<file path="config.mk">
export PLATFORM = ihp-sg13g2
export DESIGN_NAME = timer_sequencer_flat
export DESIGN_NICKNAME = d
export VERILOG_FILES = /design/src/rtl/timer_sequencer_pkg.sv /design/src/rtl/timer_sequencer_if.sv /design/src/rtl/timer_sequencer_key_repeat.sv /design/src/rtl/timer_sequencer.sv /design/src/flat_wrapper.sv
export SDC_FILE = /design/constraint.sdc
export NUM_CORES = 1
export LEC_CHECK = 0
export ABC_AREA = 1
export BUFFER_PORTS_ARGS = -buffer_cell sg13g2_buf_4
export CORE_AREA = 24 24 87 90
export DETAILED_ROUTE_END_ITERATION = 16
export DIE_AREA = 0 0 111 114
export GPL_ROUTABILITY_DRIVEN = 0
export GPL_TIMING_DRIVEN = 0
export PLACE_DENSITY = 0.8
export SYNTH_ARGS = -nofsm -noshare
export SYNTH_HDL_FRONTEND = slang
export SYNTH_SLANG_ARGS = --single-unit
export TNS_END_PERCENT = 5
</file>
<file path="constraint.sdc">
create_clock -name CLK -period 2.1 [get_ports CLK]
set_input_delay 0.42 -clock CLK [delete_from_list [all_inputs] [get_ports CLK]]
set_output_delay 0.42 -clock CLK [all_outputs]
set_load 0.1 [all_outputs]
</file>
<file path="src/rtl/timer_sequencer_pkg.sv">
// timer_sequencer_pkg: shared state/direction encodings and default timing constants.
package timer_sequencer_pkg;
    typedef enum logic [1:0] {
        ST_IDLE  = 2'd0,
        ST_RUN   = 2'd1,
        ST_PAUSE = 2'd2,
        ST_ALARM = 2'd3
    } state_t;

    localparam logic DIR_UP   = 1'b0;
    localparam logic DIR_DOWN = 1'b1;

    localparam logic [6:0] ALARM_SECS_DEF = 7'd60;
    localparam logic [2:0] REP_DLY_DEF    = 3'd2;
endpackage

</file>
<file path="src/rtl/timer_sequencer_if.sv">
// timer_sequencer_if: button/tick inputs and datapath commands of the timer sequencer.
interface timer_sequencer_if;
    import timer_sequencer_pkg::*;
    logic   START_P, STOP_P, M_P, S_P, M_HELD, S_HELD, UP_DOWN_P;
    logic   ONE_SEC_PULSE, HALF_SEC_PULSE, TIME_ZERO, TIME_MAX;
    state_t STATE;
    logic   INC_MIN, INC_SEC, CLR_TIME, CNT_TICK, CNT_DIR, ARM_EN, BLINK;
    modport master (
        output START_P, STOP_P, M_P, S_P, M_HELD, S_HELD, UP_DOWN_P,
               ONE_SEC_PULSE, HALF_SEC_PULSE, TIME_ZERO, TIME_MAX,
        input  STATE, INC_MIN, INC_SEC, CLR_TIME, CNT_TICK, CNT_DIR, ARM_EN, BLINK
    );
    modport slave (
        input  START_P, STOP_P, M_P, S_P, M_HELD, S_HELD, UP_DOWN_P,
               ONE_SEC_PULSE, HALF_SEC_PULSE, TIME_ZERO, TIME_MAX,
        output STATE, INC_MIN, INC_SEC, CLR_TIME, CNT_TICK, CNT_DIR, ARM_EN, BLINK
    );
endinterface

</file>
<file path="src/rtl/timer_sequencer_key_repeat.sv">
// key_repeat: single-press increment plus hold-to-repeat after REP_DLY half-second ticks.
module key_repeat
    import timer_sequencer_pkg::*;
#(
    parameter logic [2:0] REP_DLY = REP_DLY_DEF
) (
    input  logic CLK,
    input  logic RES,
    input  logic P,
    input  logic HELD,
    input  logic HALF_SEC_PULSE,
    input  logic EN,
    output logic INC
);
    logic [2:0] cnt_q, cnt_d;
    logic       inc_q, inc_d;

    always_comb begin
        cnt_d = !HELD ? 3'd0 : (HALF_SEC_PULSE && cnt_q < REP_DLY) ? cnt_q + 3'd1 : cnt_q;
        inc_d = EN && (P || (HELD && HALF_SEC_PULSE && cnt_q >= REP_DLY));
    end

    always_ff @(posedge CLK) begin
        if (RES) begin
            cnt_q <= 3'd0;
            inc_q <= 1'b0;
        end else begin
            cnt_q <= cnt_d;
            inc_q <= inc_d;
        end
    end

    assign INC = inc_q;
endmodule

</file>
<file path="src/rtl/timer_sequencer.sv">
// timer_sequencer: IDLE/RUN/PAUSE/ALARM mode controller issuing one-cycle datapath commands.
module timer_sequencer
    import timer_sequencer_pkg::*;
#(
    parameter logic [6:0] ALARM_SECS = ALARM_SECS_DEF,
    parameter logic [2:0] REP_DLY    = REP_DLY_DEF
) (
    input  logic               CLK,
    input  logic               RES,
    timer_sequencer_if.slave   bus
);
    state_t     state_q;
    logic       clr_q, tick_q, dir_q, arm_q, blink_q;
    logic [6:0] acnt_q;
    logic       start_ok, key_en, alarm_done;

    // A down-count start from 00:00 would alarm immediately, so it is refused.
    assign start_ok   = !(dir_q == DIR_DOWN && bus.TIME_ZERO);
    assign key_en     = state_q == ST_IDLE && !bus.STOP_P && !(bus.START_P && start_ok);
    assign alarm_done = bus.ONE_SEC_PULSE && (acnt_q + 7'd1 >= ALARM_SECS);

    always_ff @(posedge CLK) begin
        if (RES) begin
            state_q <= ST_IDLE;
            clr_q   <= 1'b0;
            tick_q  <= 1'b0;
            dir_q   <= DIR_DOWN;
            arm_q   <= 1'b0;
            blink_q <= 1'b0;
            acnt_q  <= 7'd0;
        end else begin
            clr_q  <= 1'b0;
            tick_q <= 1'b0;
            case (state_q)
                ST_IDLE:
                    if (bus.STOP_P) clr_q <= 1'b1;
                    else if (bus.START_P && start_ok) state_q <= ST_RUN;
                    else if (bus.UP_DOWN_P) dir_q <= ~dir_q;
                ST_RUN:
                    if (bus.STOP_P) state_q <= ST_PAUSE;
                    else if (dir_q == DIR_DOWN ? bus.TIME_ZERO : bus.ONE_SEC_PULSE && bus.TIME_MAX) begin
                        state_q <= ST_ALARM;
                        arm_q   <= 1'b1;
                    end else tick_q <= bus.ONE_SEC_PULSE;
                ST_PAUSE:
                    if (bus.STOP_P) begin
                        state_q <= ST_IDLE;
                        clr_q   <= 1'b1;
                        blink_q <= 1'b0;
                    end else if (bus.START_P) begin
                        state_q <= ST_RUN;
                        blink_q <= 1'b0;
                    end else if (bus.HALF_SEC_PULSE) blink_q <= ~blink_q;
                ST_ALARM:
                    if (bus.STOP_P || bus.START_P || alarm_done) begin
                        state_q <= ST_IDLE;
                        arm_q   <= 1'b0;
                        blink_q <= 1'b0;
                        acnt_q  <= 7'd0;
                    end else begin
                        acnt_q  <= acnt_q + {6'd0, bus.ONE_SEC_PULSE};
                        blink_q <= blink_q ^ bus.HALF_SEC_PULSE;
                    end
                default: state_q <= ST_IDLE;
            endcase
        end
    end

    key_repeat #(.REP_DLY(REP_DLY)) u_min (
        .CLK(CLK), .RES(RES), .P(bus.M_P), .HELD(bus.M_HELD),
        .HALF_SEC_PULSE(bus.HALF_SEC_PULSE), .EN(key_en), .INC(bus.INC_MIN)
    );

    key_repeat #(.REP_DLY(REP_DLY)) u_sec (
        .CLK(CLK), .RES(RES), .P(bus.S_P), .HELD(bus.S_HELD),
        .HALF_SEC_PULSE(bus.HALF_SEC_PULSE), .EN(key_en), .INC(bus.INC_SEC)
    );

    assign bus.STATE    = state_q;
    assign bus.CLR_TIME = clr_q;
    assign bus.CNT_TICK = tick_q;
    assign bus.CNT_DIR  = dir_q;
    assign bus.ARM_EN   = arm_q;
    assign bus.BLINK    = blink_q;
endmodule

</file>
<file path="src/flat_wrapper.sv">
// flat-port wrapper written by rule: the top's interface ports become plain ports
module timer_sequencer_flat import timer_sequencer_pkg::*;
#(
    parameter logic [6:0] ALARM_SECS = ALARM_SECS_DEF,
    parameter logic [2:0] REP_DLY    = REP_DLY_DEF
)
  (CLK, RES, bus_START_P, bus_STOP_P, bus_M_P, bus_S_P, bus_M_HELD, bus_S_HELD, bus_UP_DOWN_P, bus_ONE_SEC_PULSE, bus_HALF_SEC_PULSE, bus_TIME_ZERO, bus_TIME_MAX, bus_STATE, bus_INC_MIN, bus_INC_SEC, bus_CLR_TIME, bus_CNT_TICK, bus_CNT_DIR, bus_ARM_EN, bus_BLINK);
  timer_sequencer_if bus_i ();
  input  logic CLK;
  input  logic RES;
  input wire logic [$bits(bus_i.START_P)-1:0] bus_START_P;
  input wire logic [$bits(bus_i.STOP_P)-1:0] bus_STOP_P;
  input wire logic [$bits(bus_i.M_P)-1:0] bus_M_P;
  input wire logic [$bits(bus_i.S_P)-1:0] bus_S_P;
  input wire logic [$bits(bus_i.M_HELD)-1:0] bus_M_HELD;
  input wire logic [$bits(bus_i.S_HELD)-1:0] bus_S_HELD;
  input wire logic [$bits(bus_i.UP_DOWN_P)-1:0] bus_UP_DOWN_P;
  input wire logic [$bits(bus_i.ONE_SEC_PULSE)-1:0] bus_ONE_SEC_PULSE;
  input wire logic [$bits(bus_i.HALF_SEC_PULSE)-1:0] bus_HALF_SEC_PULSE;
  input wire logic [$bits(bus_i.TIME_ZERO)-1:0] bus_TIME_ZERO;
  input wire logic [$bits(bus_i.TIME_MAX)-1:0] bus_TIME_MAX;
  output wire logic [$bits(bus_i.STATE)-1:0] bus_STATE;
  output wire logic [$bits(bus_i.INC_MIN)-1:0] bus_INC_MIN;
  output wire logic [$bits(bus_i.INC_SEC)-1:0] bus_INC_SEC;
  output wire logic [$bits(bus_i.CLR_TIME)-1:0] bus_CLR_TIME;
  output wire logic [$bits(bus_i.CNT_TICK)-1:0] bus_CNT_TICK;
  output wire logic [$bits(bus_i.CNT_DIR)-1:0] bus_CNT_DIR;
  output wire logic [$bits(bus_i.ARM_EN)-1:0] bus_ARM_EN;
  output wire logic [$bits(bus_i.BLINK)-1:0] bus_BLINK;
  assign bus_i.START_P = bus_START_P;
  assign bus_i.STOP_P = bus_STOP_P;
  assign bus_i.M_P = bus_M_P;
  assign bus_i.S_P = bus_S_P;
  assign bus_i.M_HELD = bus_M_HELD;
  assign bus_i.S_HELD = bus_S_HELD;
  assign bus_i.UP_DOWN_P = bus_UP_DOWN_P;
  assign bus_i.ONE_SEC_PULSE = bus_ONE_SEC_PULSE;
  assign bus_i.HALF_SEC_PULSE = bus_HALF_SEC_PULSE;
  assign bus_i.TIME_ZERO = bus_TIME_ZERO;
  assign bus_i.TIME_MAX = bus_TIME_MAX;
  assign bus_STATE = bus_i.STATE;
  assign bus_INC_MIN = bus_i.INC_MIN;
  assign bus_INC_SEC = bus_i.INC_SEC;
  assign bus_CLR_TIME = bus_i.CLR_TIME;
  assign bus_CNT_TICK = bus_i.CNT_TICK;
  assign bus_CNT_DIR = bus_i.CNT_DIR;
  assign bus_ARM_EN = bus_i.ARM_EN;
  assign bus_BLINK = bus_i.BLINK;
  timer_sequencer #(.ALARM_SECS(ALARM_SECS), .REP_DLY(REP_DLY)) u_core (.CLK(CLK), .RES(RES), .bus(bus_i));
endmodule
</file>
# Word level (Yosys, flattened, before mapping)

Index checks and enable logic that the tools add are counted.

Output and inout bits: 9
Register bits: 22
Bits of input ports: 13
Word-level logic and storage cells: 93

Add/sub/neg operators: 4
Eq/ne operators: 11
Bitwise gates (word level): 9
Muxes and demuxes: 20
Magnitude comparators: 5
Reduce and logical (&&, ||, !) cells: 33

Operators by type and width:

| cell                  | count |
|---|---|
| $logic_and A1 B1 Y1   | 14 |
| $mux W2               | 7 |
| $mux W1               | 9 |
| $not A1 Y1            | 8 |
| $pmux W2 S4           | 1 |
| $reduce_and A4 Y1     | 2 |
| $reduce_or A2 Y1      | 4 |
| $add A7 B1 Y7         | 1 |
| $add A7 B1 Y7 const B | 1 |
| $ge A7 B6 Y1 const B  | 1 |
| $mux W7               | 1 |
| $add A3 B1 Y3 const B | 2 |
| $ge A3 B2 Y1 const B  | 2 |
| $lt A3 B2 Y1 const B  | 2 |
| $ne A2 B2 Y1 const B  | 3 |
| $reduce_and A5 Y1     | 1 |
| $eq A2 B2 Y1 const B  | 2 |
| $logic_or A1 B1 Y1    | 4 |
| $ne A2 B1 Y1 const B  | 2 |
| $ne A4 B4 Y1 const B  | 1 |
| $pmux W1 S2           | 2 |
| $reduce_bool A2 Y1    | 2 |
| $reduce_or A4 Y1      | 1 |
| $logic_not A1 Y1      | 3 |
| 6 further kinds       | 6 |

# Depth between registers and ports, before layout

Gate-level depths: netlist of the first run.

Depth after elaboration: 6
Mapped depth: 9
Gate-level depth less buffers: 9

# Hierarchy

Synthesis of the first run repeated with hierarchy kept, for this count alone.

Cells, all modules: 139
Area total of the unflattened synthesis: 2052.1 um^2

Modules (own cells, without submodules):

| module          | seq. area each (um^2) | area an instance (um^2) | times used | cells each |
|---|---|---|---|---|
| timer_sequencer | 685.8                 | 1406.2                  | 1          | 99 |
| key_repeat      | 196.0                 | 323.0                   | 2          | 20 |

# Worst setup path after synthesis of the first run

OpenSTA, ideal clock, no wires.

Kind: register to register
Start point: register u_core.state_q[0] (netlist: u_core.bus.STATE[0])
End point: register u_core.acnt_q[6]
Library setup time: 0.118 ns
Stages on the path, launching flop included: 8
Period minus slack after synthesis: 1.249 ns
Path buffers: 0
Data arrival time: 1.130 ns
Path slack: 0.851 ns
Cells stage by stage: dfrbpq_1 > nand2_1 > nor2_2 > nand2_2 > nor2_2 > nand2_2 > xor2_1 > nor2_2

Cells in the longest elaborated chain, start to end: 1

Ends and longest elaborated chain:

| element                | line                  | text |
|---|---|---|
| start, declared        | timer_sequencer.sv:12 | `state_t state_q;` |
| start signal, assigned | timer_sequencer.sv:24 | `state_q <= ST_IDLE;` |
| start signal, assigned | timer_sequencer.sv:37 | `else if (bus.START_P && start_ok) state_q <= ST_RUN;` |
| start signal, assigned | timer_sequencer.sv:40 | `if (bus.STOP_P) state_q <= ST_PAUSE;` |
| $eq A2 B2 Y1           | timer_sequencer.sv:34 | `case (state_q)` |
| end signal, assigned   | timer_sequencer.sv:61 | `acnt_q <= acnt_q + {6'd0, bus.ONE_SEC_PULSE};` |
| end, declared          | timer_sequencer.sv:14 | `logic [6:0] acnt_q;` |

Every way passes these cells.
A chain may end at the register's enable or synchronous reset.

# Final worst setup path of the first run

Start point: register u_core.state_q[0] (netlist: u_core.bus.STATE[0])
End point: output bus_STATE[0]

RTL lines:

| element       | line               | text |
|---|---|---|
| end, declared | flat_wrapper.sv:22 | `output wire logic [$bits(bus_i.STATE)-1:0] bus_STATE;` |

No word-level cell between the ends.

==> results of run 1 <==
per-layer routing:
metal,part of all wire,track usage
Metal2,0.58,0.107
Metal3,0.41,0.0580
Metal4,0.0086,0
Metal5,0,0
synthesized netlist by cell type (all sizes together):
library cell / count / area share
a21oi: 14 / 0.062
buf: 1 / 0.0071
dfrbpq: 22 / 0.52
nand2: 25 / 0.097
nand3: 7 / 0.031
tiehi: 1 / 0.0035
and3: 1 / 0.0062
xor2: 3 / 0.021
inv: 19 / 0.050
nand3b: 1 / 0.0062
nand2b: 3 / 0.013
a21o: 1 / 0.0062
and2: 2 / 0.0088
o21ai: 1 / 0.0044
nor3: 12 / 0.064
xnor2: 1 / 0.0071
nor2: 19 / 0.072
nor2b: 2 / 0.011
nor4: 1 / 0.0053
report_power, final:
part / switching [W] / internal [W]
Sequential: 0.0000246 / 0.000609
Clock: 0.0000850 / 0.0000504
Combinational: 0.000187 / 0.0000853
flip-flops by register name (all words and copies together), names as in the netlist:
| register | count |
|---|---|
| u_core.acnt_q | 7 |
| u_core.bus.ARM_EN | 1 |
| u_core.bus.BLINK | 1 |
| u_core.bus.CLR_TIME | 1 |
| u_core.bus.CNT_DIR | 1 |
| u_core.bus.CNT_TICK | 1 |
| u_core.bus.STATE | 2 |
| u_core.u_min.INC | 1 |
| u_core.u_min.cnt_q | 3 |
| u_core.u_sec.INC | 1 |
| u_core.u_sec.cnt_q | 3 |
path summary, 6_finish.rpt:
path,to,startpoint
max reg2reg,u_core.acnt_q[6],u_core.bus.STATE[0]
max,bus_STATE[0],u_core.bus.STATE[0]
min reg2reg,u_core.bus.ARM_EN,u_core.bus.ARM_EN
min,u_core.bus.ARM_EN,u_core.bus.ARM_EN
through the flow:
step	setup WS, ps	power [W]	cells
CTS	990	0.00105	185
global placement	888	0.000912	178
detailed placement	836	0.000917	178
floorplan	851	0.000839	157
global route	940	0.00109	185
finish	1010	0.00104	185
final cells by class:
class | instances | area, sq um | share of cell area
buffer | 1 | 14.5 | 0.00565
clock buffer | 5 | 45.4 | 0.0177
clock inverter | 2 | 10.9 | 0.00424
inverter | 19 | 103 | 0.0403
multi-input combinational | 93 | 853 | 0.332
sequential | 22 | 1080 | 0.419
tie | 22 | 160 | 0.0621
timing repair buffer | 21 | 305 | 0.119
logic make-up after synthesis:
family	Yosys count	synth area share
AO/OA/AOI/OAI	16	0.0724
flip-flops	22	0.524
buffers and inverters	20	0.0574
AND/OR/NAND/NOR	73	0.314
other	1	0.00353
XOR/XNOR	4	0.0282
==> metrics.md, run 1 <==
| Metric | Value |
|---|---|
| DR iter-0 viols | 61 |
| Fmax | 0.914 GHz |
| Final instance area | 2570 sq um |
| DIE AREA | 12,700 sq um |
| Mean number of vias per cell | 4.92 |
| Metal4 Wirelength | 28 microns |
| Worst Path Arrival | 670 ps |
| Via count | 910 |
| Most frequent cells in the layout | 22 x buf_4, 22 x dfrbpq_1, 22 x tiehi, 21 x inv_1, 20 x nand2_1 |
| GRT Resource Usage Total | 0.0396 |
| Max-fanout violation count | 0 |
| Die Height | 114 microns |
| RSZ-0062 raised after global routing | false |
| Min Hold Slack | 296 ps |
| Worst skew pair latency | 200 ps |
| First-pass GRT wire length | 5480 microns |
| Mean area per synthesized cell | 15.1 sq um |
| Distinct cell type count after synthesis | 23 |
| Remaining DRCs | 0 |
| Hold depth | 2 |
| DIE WIDTH | 111 microns |
| Area growth syn-to-layout | 25.0% |
| Crit path launch type | register |
| Clock H-tree levels | 2 |
| Post-CTS Resized | 0 |
| CTS tree | done |
| Initial antenna violation count | 0 |
| Max Root-Sink Buffers | 2 |
| DR pass1 iterations | 4 |
| Bufs and invs on worst path | 1 |
| Tap cell count | 0 |
| Max incr delay on CP | 270 ps |
| Clock Skew | 5.22 ps |
| Avg WL per Cell | 17.6 microns |
| Post-DP HPWL | 2740 microns |
| Worst-path clk slew | 60 ps |
| Post-Syn Area | 2060 sq um |
| Layout Nets | 198 |
| Maximum VDD drop | 0.00427 V |
| Tcrit/Tclk final | 0.521 |
| Fin. max-slew vios | 0 |
| MaxCap Viol Count | 0 |
| Worst min path class | register to register |
| Yosys warns | 1 |
| I/O Buffers | 21 |
| Core Region | 3800 sq um |
| Tightest Pin Transition | 173 ps |
| Pwr dens | 405 nW/um^2 |
| Register area share after synthesis | 0.524 |
| WL Metal3 | 1340 microns |
| Crit. path cell count | 1 |
| Postcts setup bufs | 0 |
| N_diodes | 0 |
| Reg2Reg Depth | 7 |
| WL final | 3260 microns |
| Placed cell areas | 2510 sq um |
| Num CTS Buffers | 5 |
| Number of synthesized register bits | 22 |
| Largest net degree at the start of global routing | 9 |
| TNS Setup | 0 ps |
| Gate Count Post-Synth | 136 |
| Fraction of layout cells with a size suffix above 1 | 0.211 |
| Status | finished, final reports clean |
| Worst path required time | 1680 ps |
| Finished Core Util | 0.676 |
| Crit path kind | register to output pin |
| Initial Utilization | 0.541 |
| Worst path slowest cell | dfrbpq_1 |
| Crit-path max FO | 7 |
| Rows | 16 |
| Hold_buf cts | 0 |
| Finish-stage setup viols | 0 |
| Final Hold Vio Count | 0 |
| Fillers | 191 |
| Grt total ovfl | 0 |
| Critical path's top delay family | flip-flops |
| R2R Setup Slk | 1050 ps |
| Metal2 Routed Length | 1880 microns |
| Clock Sinks | 22 |
| Worst Setup End Kind | output pin |
| Number of routed nets with antenna violations | 0 |
| Top-Level Pins | 22 |
| Tmin final | 1090 ps |
| CTS root buf | buf_2 |
| Leak | 89.3 nW |
| Max-slew headroom | 0.931 |
| Number of global-route vias before repair | 977 |
| CP cell instances | buf_4 |
Note: power is estimated with default switching activity, not from simulation.
==> inputs of run 2 (changes only) <==
ABC_AREA = 0   (was 1)
CORE_AREA = not set   (was 24 24 87 90)
CORE_MARGIN = 24   (was not set)
CORE_UTILIZATION = 50   (was not set)
DIE_AREA = not set   (was 0 0 111 114)
clock period = 1 ns   (was 2.1 ns; I/O delays follow)
==> metrics.md, run 2 <==
| Metric | Value |
|---|---|
| Primary FF master, synth | dfrbpq_1 |
| Dpl ws | -153 ps (-990 ps) |
| Post-DP HPWL | 3290 microns (+20%) |
| GRT Resource Usage Total | 0.0486 (+0.00904) |
| Crit path kind | register to register |
| TNS Setup | 0 ps (unchanged) |
| Most frequent cells in the layout | 22 x tiehi, 20 x buf_4, 14 x nor2_1, 14 x dfrbpq_1, 13 x buf_1 |
| WL final | 4270 microns (+31%) |
| Fin. max-slew vios | 0 (unchanged) |
| DIE WIDTH | 113 microns (+1.6%) |
| Register area share after synthesis | 0.514 (-0.00999) |
| Tcrit/Tclk final | 0.989 |
| Area growth syn-to-layout | 30.4% |
| Min Hold Slack | 167 ps (-129 ps) |
| MaxCap Viol Count | 0 (unchanged) |
| Worst Path Arrival | 1070 ps (+400 ps) |
| Clock Skew | 10.2 ps (+5.02 ps) |
| Crit path launch type | register |
| WL Metal3 | 1660 microns (+23%) |
| Final Hold Vio Count | 0 (unchanged) |
| Clock H-tree levels | 2 (unchanged) |
| Max Root-Sink Buffers | 2 (unchanged) |
| Yosys top cell by area | dfrbpq_1 |
| Fraction of layout cells with a size suffix above 1 | 0.218 (+0.00681) |
| Leading cell type in the layout, fill and taps excluded | tiehi |
| Max-fanout violation count | 0 (unchanged) |
| Num CTS Buffers | 5 (unchanged) |
| Tap cell count | 0 (unchanged) |
| Layout Nets | 206 (+4.0%) |
| Avg WL per Cell | 22.1 microns (+26%) |
| Distinct cell type count after synthesis | 24 (+4.3%) |
| Worst min path class | input port to register |
| Finish-stage setup viols | 0 (unchanged) |
| Mean number of vias per cell | 5.69 (+16%) |
| Die Height | 113 microns (-1.1%) |
| RSZ-0062 raised after global routing | true |
| Via count | 1,099 (+21%) |
| Fmax | 1.01 GHz |
| First-pass GRT wire length | 6600 microns (+20%) |
| Final instance area | 2730 sq um (+6.4%) |
| Status | finished, final reports clean |
| Number of synthesized register bits | 22 (unchanged) |
| Pwr dens | 618 nW/um^2 (+53%) |
| Final setup margin | 10.6 ps (-995 ps) |
| Metal2 Routed Length | 2420 microns (+29%) |
| Worst path required time | 1080 ps (-600 ps) |
| Worst Setup End Kind | register |
| CTS root buf | buf_2 |
| Tightest Pin Transition | 211 ps (+38.3 ps) |
| Remaining DRCs | 0 (unchanged) |
| Metal4 Wirelength | 191 microns (+580%) |
| Count leader, synth | dfrbpq_1 |
| Clock Sinks | 22 (unchanged) |
| DR iter-0 viols | 102 (+67%) |
| Worst skew pair latency | 210 ps (about the same) |
| Largest cells by area after synthesis | dfrbpq_1 51%, a21oi_1 5.6%, nor2_1 4.8% |
| DR pass1 iterations | 4 (unchanged) |
| Maximum VDD drop | 0.00678 V (+59%) |
| Post-Syn Area | 2100 sq um (+1.9%) |
| N_diodes | 0 (unchanged) |
| Number of global-route vias before repair | 1,072 (+9.7%) |
| Number of routed nets with antenna violations | 0 (unchanged) |
| Tmin final | 989 ps |
| Top cell type's share of synthesized area | 0.514 (-0.00999) |
| Max-slew headroom | 0.916 (-0.0153) |
| Gate Count Post-Synth | 131 (-3.7%) |
| I/O Buffers | 20 (-4.8%) |
| Largest net degree at the start of global routing | 9 (unchanged) |
| Top cells by count, synth | 22 x dfrbpq_1, 14 x nor2_1, 13 x a21oi_1 |
| Crit-path max FO | 4 (-3) |
| Rows | 16 (unchanged) |
| Mean area per synthesized cell | 16.0 sq um (+5.8%) |
| CTS tree | done |
| Top-Level Pins | 22 (unchanged) |
| DIE AREA | 12,700 sq um (+0.44%) |
| Regs by FF count | u_core.acnt_q x7, u_core.u_min.cnt_q x3, u_core.u_sec.cnt_q x3 |
| Finished Core Util | 0.702 (+0.0269) |
| Initial Utilization | 0.539 (-0.00184) |
| Leak | 86.6 nW (-3.0%) |
| Initial antenna violation count | 0 (unchanged) |
| Max FFs per register | 7 (unchanged) |
| Hold_buf cts | 0 (unchanged) |
| Core Region | 3890 sq um (+2.3%) |
| Worst-path clk slew | 70 ps (about the same) |
| Largest register by flop count | u_core.acnt_q |
| Grt total ovfl | 0 (unchanged) |
| Yosys warns | 1 (unchanged) |
| Placed cell areas | 2570 sq um (+2.4%) |
run 2: worst max-delay path, stage by stage (launching register included):
cell,delay [ps]
dfrbpq_1,230
nand3_1,120
o21ai_1,110
buf_2,120
nand3_1,140
nand4_1,90
a21oi_1,70
run 2: cell families (layout without fill, tap and decap cells):
kind of cell | Yosys count | in the layout | share of synthesized area
AND/OR/NAND/NOR | 64 | 64 | 0.272
AO/OA/AOI/OAI | 24 | 24 | 0.109
flip-flops | 22 | 22 | 0.514
buffers and inverters | 13 | 54 | 0.0528
XOR/XNOR | 7 | 7 | 0.0485
other | 1 | 22 | 0.00346
run 2: layer usage:
layer	GRT usage	part of all wire
Metal5	0	0
Metal2	0.135	0.57
Metal4	0.00114	0.045
Metal3	0.0670	0.39
run 2: path summary, 6_finish.rpt:
kind,start,end,slack (ps),cells after the start
max,u_core.acnt_q[4],u_core.bus.STATE[1],10,6
max reg2reg,u_core.acnt_q[4],u_core.bus.STATE[1],10,6
min,bus_S_P,u_core.u_sec.INC,170,3
min reg2reg,u_core.u_sec.cnt_q[1],u_core.u_sec.cnt_q[1],300,2
run 2: final cells by class:
type,count,area (sq um)
inverter,9,49.0
clock buffer,5,45.4
timing repair buffer,35,421
buffer,3,38.1
clock inverter,2,10.9
multi-input combinational,95,916
tie,22,160
fill,193,1160
sequential,22,1090
run 2: what timing repair did:
action                                  CTS  global route
resized for setup                         5             7
endpoints found under the hold margin     0             0
setup buffers                             4             7
pin swaps                                 2             3
endpoints found under the setup margin    9            11
run 2: per-stage QoR:
stage	instances	total power, W
floorplan	152	0.00135
detailed placement	176	0.00141
CTS	186	0.00169
finish	193	0.00169
global route	193	0.00175
global placement	172	0.00140
run 2: power breakdown:
group | switching [W] | internal (W)
Combinational | 0.000118 | 0.0000698
Clock | 0.000184 | 0.000106
Sequential | 0.00000845 | 0.00120
